[src/rtl/add_sequencer_pkg.sv]
// Shared types for the add sequencer: state encoding and default datapath width.
package add_sequencer_pkg;

  localparam int STATE_W       = 2;
  localparam int DEFAULT_WIDTH = 8;

  typedef enum logic [STATE_W-1:0] {
    IDLE   = 2'd0,
    WAIT_B = 2'd1,
    ADD    = 2'd2,
    DONE   = 2'd3
  } state_t;

endpackage

[src/rtl/key_pulse.sv]
// Synchronises an active-low pushbutton and emits a one-cycle pulse per press.
// Pulse appears SYNC_STAGES clocks after the falling edge; no backpressure.
module key_pulse #(
  parameter int SYNC_STAGES = 2
) (
  input  logic clock,
  input  logic reset,
  input  logic key_n,
  output logic pulse
);

  logic [SYNC_STAGES-1:0] sync;
  logic                   prev;

  // Reset loads "pressed" so a key held through reset must be released first.
  always_ff @(posedge clock or posedge reset) begin
    if (reset) begin
      sync <= '0;
      prev <= 1'b0;
    end else begin
      sync <= {sync[SYNC_STAGES-2:0], key_n};
      prev <= sync[SYNC_STAGES-1];
    end
  end

  assign pulse = prev & ~sync[SYNC_STAGES-1];

endmodule

[src/rtl/add_sequencer.sv]
// Button-stepped operand capture, one-cycle add, and result hold with optional accumulate.
// Result registered on the clock after the B capture; steps arriving during ADD are dropped.
module add_sequencer
  import add_sequencer_pkg::*;
#(
  parameter int WIDTH       = DEFAULT_WIDTH,
  parameter int SYNC_STAGES = 2,
  parameter int COUNT_WIDTH = 4
) (
  input  logic                   clock,
  input  logic                   reset,
  input  logic                   step_n,
  input  logic                   clear,
  input  logic                   mode_acc,
  input  logic [WIDTH-1:0]       data_in,
  output logic [WIDTH-1:0]       op_a,
  output logic [WIDTH-1:0]       op_b,
  output logic [WIDTH-1:0]       sum,
  output logic                   carry_out,
  output logic                   overflow,
  output logic [COUNT_WIDTH-1:0] add_count,
  output logic [STATE_W-1:0]     state,
  output logic                   busy
);

  localparam logic [COUNT_WIDTH-1:0] COUNT_MAX = '1;

  state_t         st;
  logic           step;
  logic [WIDTH:0] add_full;

  key_pulse #(
    .SYNC_STAGES(SYNC_STAGES)
  ) u_key_pulse (
    .clock(clock),
    .reset(reset),
    .key_n(step_n),
    .pulse(step)
  );

  assign add_full = {1'b0, op_a} + {1'b0, op_b};
  assign state    = st;

  always_ff @(posedge clock or posedge reset) begin
    if (reset) begin
      st        <= IDLE;
      op_a      <= '0;
      op_b      <= '0;
      sum       <= '0;
      carry_out <= 1'b0;
      overflow  <= 1'b0;
      add_count <= '0;
      busy      <= 1'b0;
    end else if (clear) begin
      st        <= IDLE;
      op_a      <= '0;
      op_b      <= '0;
      sum       <= '0;
      carry_out <= 1'b0;
      overflow  <= 1'b0;
      add_count <= '0;
      busy      <= 1'b0;
    end else begin
      case (st)
        IDLE: begin
          if (step) begin
            op_a <= data_in;
            st   <= WAIT_B;
          end
        end
        WAIT_B: begin
          if (step) begin
            op_b <= data_in;
            st   <= ADD;
            busy <= 1'b1;
          end
        end
        ADD: begin
          {carry_out, sum} <= add_full;
          overflow         <= overflow | add_full[WIDTH];
          if (add_count != COUNT_MAX)
            add_count <= add_count + COUNT_WIDTH'(1);
          st   <= DONE;
          busy <= 1'b0;
        end
        DONE: begin
          // Accumulate mode chains the held sum into A; op_b waits for the next capture.
          if (step) begin
            op_a <= mode_acc ? sum : data_in;
            st   <= WAIT_B;
          end
        end
        default: begin
          st   <= IDLE;
          busy <= 1'b0;
        end
      endcase
    end
  end

endmodule
[config.mk]
export PLATFORM = ihp-sg13g2
export DESIGN_NAME = add_sequencer
export DESIGN_NICKNAME = d
export VERILOG_FILES = /design/src/rtl/add_sequencer_pkg.sv /design/src/rtl/key_pulse.sv /design/src/rtl/add_sequencer.sv
export SDC_FILE = /design/constraint.sdc
export NUM_CORES = 1
export LEC_CHECK = 0
export ABC_CLOCK_PERIOD_IN_PS = 2830
export BUFFER_PORTS_ARGS = -buffer_cell sg13g2_buf_2
export CAP_MARGIN = 20
export CORE_ASPECT_RATIO = 1.75
export CORE_MARGIN = 20
export CORE_UTILIZATION = 30
export DETAILED_ROUTE_END_ITERATION = 10
export SLEW_MARGIN = 20
export SYNTH_ARGS = -nofsm -noshare
export SYNTH_HDL_FRONTEND = slang
export SYNTH_SLANG_ARGS = --single-unit
[constraint.sdc]
create_clock -name clock -period 2.83 [get_ports clock]
set_clock_uncertainty 0.2 [all_clocks]
set_input_delay 0.283 -clock clock [delete_from_list [all_inputs] [get_ports clock]]
set_output_delay 0.283 -clock clock [all_outputs]
set_load 0.05 [all_outputs]
## Word-level counts from Yosys, hierarchy flattened

Cells that the tools add are included.
Widths: inputs -> output; s select.

- Memories: 0
- Flip-flop bits (word level): 36
- Memory bits (writable): 0
- Bits in read-only memories: 0
- Output and inout bits: 33
- Bits in latches: 0

- Equality and inequality tests: 8
- Reduce and logical (&&, ||, !) cells: 13
- $lt $le $gt $ge: 0
- $add $sub $neg: 2
- Div/mod/pow operators: 0
- Bitwise gates (word level): 3
- Shifts and indexed selects: 0
- Multiply operators: 0
- Mux-type cells: 23

Operator list:

| kind | number |
|---|---|
| $mux 8 | 8 |
| $pmux 8 s2 | 1 |
| $mux 4 | 3 |
| $add 8x8->9 | 1 |
| $ne 3x3->1 const B | 3 |
| $reduce_and 2->1 | 4 |
| $reduce_bool 2->1 | 4 |
| $mux 1 | 6 |
| $mux 2 | 3 |
| $pmux 2 s3 | 1 |
| $reduce_bool 3->1 | 2 |
| $add 4x1->4 const B | 1 |
| $eq 2x2->1 const B | 2 |
| $ne 4x4->1 const B | 1 |
| $ne 3x1->1 const B | 1 |
| $reduce_and 3->1 | 1 |
| $eq 2x1->1 const B | 1 |
| $logic_not 2->1 | 1 |
| $pmux 1 s2 | 1 |
| $reduce_or 2->1 | 1 |
| $and 1x1->1 | 1 |
| $not 1->1 | 1 |
| $or 1x1->1 | 1 |

## Depth between registers and ports, before layout

Gate-level depths: netlist (run 1).

- Depth in word-level cells: 5
- Depth in mapped cells: 7
- Mapped depth without buffers: 5

## Modules after synthesis

A second synthesis (run 1) with hierarchy kept.

- Cells, all modules: 221
- Area, all modules: 3,483.4 sq um

Modules (own cells, without submodules):

| module | cells an instance | area each (sq um) | times used |
|---|---|---|---|
| add_sequencer | 216 | 3,318.3 | 1 |
| key_pulse | 5 | 165.1 | 1 |

## Least setup slack after synthesis (run 1)

Ideal clock, no wire load.

- Path type: reg-to-reg
- From: reg op_a[0]
- To: reg sum[5]
- Period minus slack after synthesis: 1,372 ps
- Setup slack: 1,458 ps
- Data required time: 2,512 ps
- Path buffers: 0
- Stages on the path, launching flop included: 6
- Arrival: 1,054 ps
- Library setup time: 118 ps
- Path through: dfrbpq_1 -> nand2_2 -> o21ai_1 -> nand3_1 -> a21o_1 -> and4_1

- Word-level cells in the longest chain between the ends: 3

Ends and longest elaborated chain:

| what | line | source |
|---|---|---|
| from (decl) | add_sequencer.sv:16 | `output logic [WIDTH-1:0] op_a,` |
| from (signal assigned) | add_sequencer.sv:67 | `op_a <= data_in;` |
| from (signal assigned) | add_sequencer.sv:89 | `op_a <= mode_acc ? sum : data_in;` |
| $add 8x8->9 | add_sequencer.sv:41 | `assign add_full = {1'b0, op_a} + {1'b0, op_b};` |
| $mux 8 | add_sequencer.sv:64 | `case (st)` |
| $mux 8 | add_sequencer.sv:54 | `end else if (clear) begin` |
| to (signal assigned) | add_sequencer.sv:79 | `{carry_out, sum} <= add_full;` |
| to (decl) | add_sequencer.sv:18 | `output logic [WIDTH-1:0] sum,` |

Every way passes these cells. The select of a mux whose other input is x is not followed.
A chain may end at the register's enable or synchronous reset.

## Worst setup path in the final report (run 1)

- From: reg st[1] (netlist: state[1])
- To: reg op_a[1]

- Word-level cells in the longest chain between the ends: 3
- Elaborated cells between the ends (all ways): 8
- Classes of those cells: eq/ne (3); mux (2); reduce/logical (3)

Ends and longest elaborated chain:

| what | line | source |
|---|---|---|
| from (decl) | add_sequencer.sv:28 | `state_t st;` |
| from (signal assigned) | add_sequencer.sv:46 | `st <= IDLE;` |
| from (signal assigned) | add_sequencer.sv:55 | `st <= IDLE;` |
| from (signal assigned) | add_sequencer.sv:68 | `st <= WAIT_B;` |
| $eq 2x2->1 / $logic_not 2->1 (equally long branches) | add_sequencer.sv:64 |  |
| $ne 3x3->1 (no source line), or another cell as far along | n/a |  |
| $reduce_and 3->1 (no source line) / $mux 8 (equally long branches) | n/a |  |

Parallel ways exist; a longest one is shown, timed or not.

==> results.toml, run 1 <==
[route]
vias_per_cell = 6.101
drc_errors = 0
first_pass_iters = 4
drt_wl_total_um = 7678
ant_nets = 0
wl_per_cell_um = 26.75
dr.first_iter.drc_count = 82
num_vias = 1751

[final_layout]
layout-drive-gt1-share_pct = 20.21
final_cells = 287
fillers = 770
final-seq-area_um2 = 1764
fin_nets = 298
antenna_cells = 0
area_growth_syn_to_layout_pct = 20.35
multi_input_comb_area_um2 = 1629

[global_routing]
grt_util_metal2_pct = 14.43
grt_util_metal4_pct = 0
grt_max_degree = 9
grt_pass1_wl_um = 11930
antenna_found_initial = 0
use_metal3_pct = 6.394
track_usage_pct = 5.001
busiest_layer = "Metal2"
grt_pass1_vias = 1765
grt-ovfl-total = 0

[yosys]
synth_top_area_cell = "dfrbpq_1"
synthesis.nets = 234
synthCells = 221
synth_ff_type = "dfrbpq_1"
synth.most_common_cell = "dfrbpq_1"
synth_cell_type_count = 28
netlist_top_cells_count = "dfrbpq_1, nand2_1, a21oi_1, nand3_1, nor3_1"
yosysWarnings = 1
yosys.area.top_type_share_pct = 50.34
netlist_area_um2 = 3504
synth.area.top_cells = "dfrbpq_1, a21oi_1, nand2_1"
synth-seq-area-share_pct = 50.34
synth_seq_cells = 36
syn_avg_cell_area_um2 = 15.85

[floorplan]
die-area_um2 = 22260
rows = 37
die_width_um = 121.7
core_um2 = 11350
start_util_pct = 30.88
die_h_um = 183.0
tap_cells = 0
io_pins = 46

[power_and_ir_drop]
peakVddDrop_v = 0.001752
p_leak_nw = 457.5
power.density_nw_per_um2 = 291.2

[placed_design]
hpwl_um = 6179
io_buffers = 45
gp_congestion = 0.5119
dp_cells = 272

[critical_path]
critPathMaxStageDelay_ps = 210
worst_setup_path_end_kind = "register"
cp_data_arrival_time_ps = 1310
crit_path_start_kind = "register"
cp_max_fo = 8
cpMaxStageDelayCell = "dfrbpq_1"
r2r_start = "state[1]"
reg2reg_depth = 7
path_common_cell = "buf_1"
crit_end = "op_a[1]"
reg2reg_slack_ps = 1380
reg2reg_to = "op_a[1]"
cp-startpoint = "state[1]"
path_class = "register to register"
crit_required_ps = 2680
crit_chain = "buf_1, xnor2_1, a21oi_2, buf_1, buf_1, nor3_1, a21o_1"

[timing]
fmax_mhz = 687.9
setup_viol = 0
drv_slew = 0
tightest_slew_ps = 289.8
max-slew-margin-rel_pct = 88.44
period_share_pct = 51.37
fin_crit_ps = 1454
rsz0062_at_grt = "no"
drv_fanout = 0
hold_viol = 0
fin_setup_tns_ps = 0

[clock_network]
cts_setup_buffers = 0
cts_tree = "done"
cts_buffers = 9
clk_latency_ps = 170
cts_root_buffer = "buf_8"
clock-sinks = 36
htree_levels = 3
cts_buffer_depth = 2
cts.clk_slew.worst_paths_ps = 30

[run]
drv_cap = 0

[min_path]
min_path_type = "register to register"

[run_status]
status = "finished clean"
==> placed cells by master (no fill, tap or decap), types with 2 or more instances in the layout <==
master,instances
nand2b_1,2
inv_1,10
and3_1,2
and4_1,2
xor2_1,5
a22oi_1,3
a221oi_1,2
buf_8,9
or2_1,7
buf_2,45
o21ai_1,8
dlygate4sd3_1,2
dfrbpq_1,36
and2_1,10
nor2_1,9
a21o_1,12
buf_1,16
xnor2_1,7
nor3_1,14
nand3_1,14
a21oi_1,31
nand2_1,33
==> routing by layer <==
metal | routed length, um | vias up
Metal2 | 4835 | 805
Metal5 | 0 | -
Metal4 | 84 | 0
Metal1 | - | 923
Metal3 | 2757 | 23
==> metrics by stage <==
step                      power [mW]  util [%]  setup WS [ps]  area [um^2]  hold WS, ps
after floorplan               0.8142         -           1458         3504       -16.42
after global placement        0.8539     34.82           1406         3950       -11.58
after detailed placement      0.8556     34.82           1397         3950       -13.73
after CTS                      1.238     37.17           1388         4217        11.36
after global routing           1.270     37.17           1295         4217        20.48
final                          1.228     37.17           1376         4217        7.376
==> critical path, delay by kind of cell, from the launching register on <==
| family | cells | cell delay (ps) |
|---|---|---|
| xor gates and xnor gates | 1 | 130 |
| and+or+nand+nor | 1 | 120 |
| AOI/OAI and AO/OA | 2 | 210 |
| DFF | 1 | 210 |
| buffers and inverters | 3 | 460 |
==> worst min path at each step <==
stage	slack (ps)	cells past startpoint	to	start
finish	7	0	u_key_pulse.prev	u_key_pulse.sync[1]
global placement	-10	0	u_key_pulse.sync[1]	u_key_pulse.sync[0]
global route	20	0	u_key_pulse.prev	u_key_pulse.sync[1]
floorplan	-20	0	u_key_pulse.sync[1]	u_key_pulse.sync[0]
CTS	10	0	u_key_pulse.prev	u_key_pulse.sync[1]
detailed placement	-10	0	u_key_pulse.sync[1]	u_key_pulse.sync[0]
==> power by group <==
group	switching, mW	total, mW	internal [mW]
combinational	0.0787	0.120	0.0414
clock	0.139	0.377	0.237
sequential	0.0174	0.731	0.713
total	0.236	1.23	0.992
==> cell type report <==
cell class                 count  area share [%]
clock buffer                   9           5.034
clock inverter                 4          0.5164
inverter                       6          0.7745
multi-input combinational    169           38.64
sequential                    36           41.82
timing repair buffer          63           13.21
==> cells by family (layout without fill, tap and decap cells) <==
group / Yosys count / count (layout) / share of synthesized area, %
DFF: 36 / 36 / 50.34
buffers and inverters: 16 / 82 / 3.159
xor gates and xnor gates: 12 / 12 / 4.972
muxes: 1 / 1 / 0.5179
AOI/OAI and AO/OA: 57 / 57 / 16.62
and+or+nand+nor: 99 / 99 / 24.39
==> timing repair <==
action                    4_1_cts  5_1_grt
gates resized for setup         0        0
hold endpoints to repair        2        0
hold buffers                    2        0
==> sequential cells by signal (all words and copies together) (netlist names), 2 cells and up <==
register / cells
add_count: 4
op_a: 8
sum: 8
op_b: 8
u_key_pulse.sync: 2
state: 2
Power figures use the tool's default switching activity.
==> inputs of run 2 (changes only) <==
--- a/config.mk
+++ b/config.mk
@@ -5,7 +5,7 @@
 export SDC_FILE = /design/constraint.sdc
 export NUM_CORES = 1
 export LEC_CHECK = 0
-export ABC_CLOCK_PERIOD_IN_PS = 2830
+export ABC_CLOCK_PERIOD_IN_PS = 1400
 export BUFFER_PORTS_ARGS = -buffer_cell sg13g2_buf_2
 export CAP_MARGIN = 20
 export CORE_ASPECT_RATIO = 1.75
==> constraint.sdc (replaced) <==
create_clock -name clock -period 1.4 [get_ports clock]
set_clock_uncertainty 0.2 [all_clocks]
set_input_delay 0.14 -clock clock [delete_from_list [all_inputs] [get_ports clock]]
set_output_delay 0.14 -clock clock [all_outputs]
set_load 0.05 [all_outputs]
==> results.toml, run 2 (synthesized netlist as in run 1, its figures left out) <==
[clock_network]
cts_buffers = 9
cts_tree = "done"
cts_setup_buffers = 0
clock-sinks = 36
cts.clk_slew.worst_paths_ps = 30
cts_root_buffer = "buf_8"
cts_buffer_depth = 2
htree_levels = 3
clk_latency_ps = 170

[timing]
tightest_slew_ps = 229.1
hold_viol = 0
fin_crit_ps = 1312
period_share_pct = 93.74
max-slew-margin-rel_pct = 90.86
drv_slew = 0
fmax_mhz = 762.0
worst_slack_ps = 87.68
fin_setup_tns_ps = 0
timing.hold.ws_ps = 11.20
rsz0062_at_grt = "no"
setup_viol = 0
drv_fanout = 0

[min_path]
min_path_type = "register to register"
worstHoldPathCells = 0

[route]
first_pass_iters = 4
wl_per_cell_um = 24.83
vias_per_cell = 5.833
num_vias = 1779
dr_wl_metal4_um = 105
dr.first_iter.drc_count = 105
drt_wl_total_um = 7572
wl_metal2_um = 4607
drc_errors = 0
maxUsedRoutingLayer = "Metal4"
ant_nets = 0
wl_metal3_um = 2858

[floorplan]
die_h_um = 183.0
tap_cells = 0
io_pins = 46
rows = 37
die_width_um = 121.7
die-area_um2 = 22260
start_util_pct = 30.88
core_um2 = 11350

[global_routing]
antenna_found_initial = 0
grt-ovfl-total = 0
grt_max_degree = 9
track_usage_pct = 4.955
grt_pass1_wl_um = 11770
grt_pass1_vias = 1820

[final_layout]
final_common_cell = "buf_2"
layout-drive-gt1-share_pct = 21.97
top_regs = "op_a: 8 flops, op_b: 8 flops, sum: 8 flops"
final_cells = 305
area_growth_syn_to_layout_pct = 27.29
post-route-util_pct = 39.31
fin_nets = 316
fillers = 753
stdcell_area_um2 = 4460
antenna_cells = 0
final_cell_mix = "buf_2, dfrbpq_1, nand2_1, a21oi_1, buf_1"

[critical_path]
path_class = "primary input to register"
reg2reg_depth = 5
path_common_cell = "buf_2"
cp_max_fo = 8
worst_setup_path_end_kind = "register"
cp_data_arrival_time_ps = 1160
cp.buffers_inverters = 3
crit_path_start_kind = "primary input"
critPathMaxStageDelay_ps = 360
cp.depth = 6
cpMaxStageDelayCell = "dlygate4sd3_1"
crit_required_ps = 1250
crit_chain = "dlygate4sd3_1, buf_2, buf_2, or4_1, o21ai_1, nand2b_1"
cp_top_family = "buffers and inverters"

[placed_design]
dp_cells = 281
hpwl_um = 6031
post_dp_cell_area_um2 = 4046
gp_congestion = 0.5131
io_buffers = 45
place_ws_ps = 146.0

[power_and_ir_drop]
peakVddDrop_v = 0.005023
power.density_nw_per_um2 = 559.3
p_leak_nw = 447.0
power_mw = 2.494

[run]
drv_cap = 0

[run_status]
status = "finished clean"
-- run 2: metal layers --
| layer | vias to the layer above | global-route usage [%] |
|---|---|---|
| Metal1 | 963 | - |
| Metal2 | 795 | 13.98 |
| Metal3 | 21 | 6.593 |
| Metal4 | 0 | 0 |
| Metal5 | - | 0 |
-- run 2: final cells by class --
| type | count | area, um^2 | area share (%) |
|---|---|---|---|
| clock buffer | 9 | 212.3 | 4.760 |
| clock inverter | 4 | 21.77 | 0.4882 |
| sequential | 36 | 1764 | 39.54 |
| timing repair buffer | 81 | 800.2 | 17.94 |
| multi-input combinational | 169 | 1629 | 36.53 |
| inverter | 6 | 32.66 | 0.7323 |
-- run 2: final timing paths --
| kind | startpoint | endpoint | slack, ps |
|---|---|---|---|
| max | clear | carry_out | 90 |
| min | u_key_pulse.sync[1] | u_key_pulse.prev | 10 |
| max reg2reg | op_b[4] | carry_out | 130 |
| min reg2reg | u_key_pulse.sync[1] | u_key_pulse.prev | 10 |
| max in group asynchronous | reset | op_b[1] | 630 |
| min in group asynchronous | reset | op_b[4] | 80 |
-- run 2: repair_timing --
action	4_1_cts	5_1_grt
hold buffers	11	0
endpoints found under the hold margin	10	0
resized for setup	0	0
-- run 2: power by group --
group / total (mW) / switching (mW) / internal [mW]
Clock: 0.752 / 0.272 / 0.479
Combinational: 0.269 / 0.163 / 0.106
Sequential: 1.47 / 0.0311 / 1.44
Total: 2.49 / 0.467 / 2.03
==> inputs of run 3 (changes only) <==
--- a/config.mk
+++ b/config.mk
@@ -12,7 +12,9 @@
 export CORE_MARGIN = 20
 export CORE_UTILIZATION = 30
 export DETAILED_ROUTE_END_ITERATION = 10
+export GPL_TIMING_DRIVEN = 0
 export SLEW_MARGIN = 20
 export SYNTH_ARGS = -nofsm -noshare
 export SYNTH_HDL_FRONTEND = slang
+export SYNTH_HIERARCHICAL = 1
 export SYNTH_SLANG_ARGS = --single-unit
==> results.toml, run 3 <==
[critical_path]
cp_max_fo = 8
cp.depth = 8
cp_data_arrival_time_ps = 1180
cpMaxStageDelayCell = "dfrbpq_2"
path_class = "register to register"
crit_required_ps = 1260
reg2reg_slack_ps = 70
worst_setup_path_end_kind = "register"
r2r_start = "state[1]"
critPathMaxStageDelay_ps = 190
reg2reg_to = "op_a[4]"
cp.buffers_inverters = 4
path_common_cell = "buf_2"
crit_chain = "buf_8, buf_2, xnor2_1, a21oi_2, buf_1, buf_2, nor3_1, a21o_1"
crit_path_start_kind = "register"
cp_top_family = "buffers and inverters"
cp-startpoint = "state[1]"
reg2reg_depth = 8

[timing]
fmax_mhz = 753.1
fin_crit_ps = 1328
max-slew-margin-rel_pct = 89.68
setup_viol = 0
hold_viol = 1
drv_fanout = 0
tightest_slew_ps = 258.8
drv_slew = 0
rsz0062_at_grt = "no"
worst_slack_ps = 72.09
timing.hold.ws_ps = -1.149
period_share_pct = 94.85

[clock_network]
cts_root_buffer = "buf_8"
cts_buffer_depth = 2
htree_levels = 3
clk_latency_ps = 170
cts.clk_slew.worst_paths_ps = 30
cts_tree = "done"
cts_buffers = 9
clock-sinks = 36

[route]
first_pass_iters = 4
vias_per_cell = 6.148
wl_metal3_um = 3074
drc_errors = 0
dr_wl_metal4_um = 432
wl_per_cell_um = 27.31
drt_wl_total_um = 8330
ant_nets = 0
num_vias = 1875
wl_metal2_um = 4823
dr.first_iter.drc_count = 122

[global_routing]
antenna_found_initial = 0
grt_pass1_vias = 1812
grt-ovfl-total = 0
grt_max_degree = 9
grt_pass1_wl_um = 12590
track_usage_pct = 5.461

[yosys]
synthesis.nets = 234
synthCells = 221
syn_avg_cell_area_um2 = 15.76
synth_ff_type = "dfrbpq_1"
synth-seq-area-share_pct = 50.63
yosys.area.top_type_share_pct = 50.63
netlist_area_um2 = 3484
synth_seq_cells = 36
yosysWarnings = 4
synth.most_common_cell = "dfrbpq_1"
synth_cell_type_count = 27
synth_top_area_cell = "dfrbpq_1"
synth.area.top_cells = "dfrbpq_1, a21oi_1, nand2_1"
netlist_top_cells_count = "dfrbpq_1, a21oi_1, nand2_1, nor2_1, nor3_1"

[final_layout]
antenna_cells = 0
stdcell_area_um2 = 4427
area_growth_syn_to_layout_pct = 27.08
final_common_cell = "buf_2"
top_regs = "op_a: 8 flops, op_b: 8 flops, sum: 8 flops"
final_cell_mix = "buf_2, dfrbpq_1, a21oi_1, nand2_1, nor2_1"
layout-drive-gt1-share_pct = 23.28
fin_nets = 313

[placed_design]
gp_congestion = 0.4823
place_ws_ps = -260.1
io_buffers = 45
hpwl_um = 6401
post_dp_cell_area_um2 = 3992

[run_status]
violations = "negative hold slack"
status = "finished with violations"

[power_and_ir_drop]
power.density_nw_per_um2 = 575.0
power_mw = 2.545
peakVddDrop_v = 0.002570
p_leak_nw = 453.5

[floorplan]
start_util_pct = 30.71
die_width_um = 121.5
die_h_um = 182.6
die-area_um2 = 22170
tap_cells = 0
rows = 37
core_um2 = 11350
io_pins = 46

[min_path]
worstHoldPathCells = 0
worstHoldEndpoint = "u_key_pulse/sync[1]"
min_from = "u_key_pulse/sync[0]"
min_path_type = "register to register"

[run]
drv_cap = 0
run 3: cell type report:
class                   instances  area, um^2
fillers                       743        6918
repair buffers                 70       685.8
clock inverters                 4       21.77
clock buffers                  12       234.1
multi-input cells             166        1589
flip-flops and latches         36        1769
inverters                       8       43.55
plain buffers                   9       83.46
run 3: routing by layer:
layer | vias up | global-route usage (%) | share of wire (%)
Metal5 | - | 0 | 0
Metal4 | 0 | 0 | 5.2
Metal3 | 45 | 7.107 | 37
Metal2 | 866 | 15.61 | 58
Metal1 | 964 | - | -
run 3: worst reg2reg max path: stages (launching register included):
cell and delay, ps:
dfrbpq_2 190, buf_8 70, buf_2 110, xnor2_1 110, a21oi_2 80, buf_1 110, buf_2 140, nor3_1 110
a21o_1 90
run 3: worst max-delay path by stage:
| stage | end |
|---|---|
| 2_1_floorplan | sum[6] |
| 3_3_place_gp | op_b[6] |
| 3_5_place_dp | sum[1] |
| 4_1_cts | sum[1] |
| 5_1_grt | op_b[3] |
| 6_report | op_a[4] |
run 3: where the power goes:
group | internal, mW | switching [mW]
registers | 1.44 | 0.0334
clock network | 0.504 | 0.300
logic | 0.0973 | 0.168
run 3: kinds of logic (layout without fill, tap and decap cells):
family	Yosys count	in the layout	synth area share, %
and+or+nand+nor	93	93	22.50
DFF	36	36	50.63
xor gates and xnor gates	12	12	5.000
AOI/OAI and AO/OA	61	61	17.81
buffers and inverters	19	103	4.063
run 3: timing repair:
item	in CTS	in global routing
cloned	0	0
resized for setup	3	6
endpoints found under the setup margin	19	15
hold buffers	9	0
hold endpoints to repair	9	0
pin swaps	2	0
setup buffers	3	0
run 3: metrics by stage:
| step | utilization, % | std cells | TNS, ps |
|---|---|---|---|
| 6_report | 39.02 | 305 | 0 |
| 5_1_grt | 39.02 | 305 | 0 |
| 4_1_cts | 38.93 | 306 | 0 |
| 3_5_place_dp | 35.18 | 279 | -2728 |
| 3_3_place_gp | 34.35 | 266 | -1941 |
| 2_1_floorplan | - | 221 | 0 |
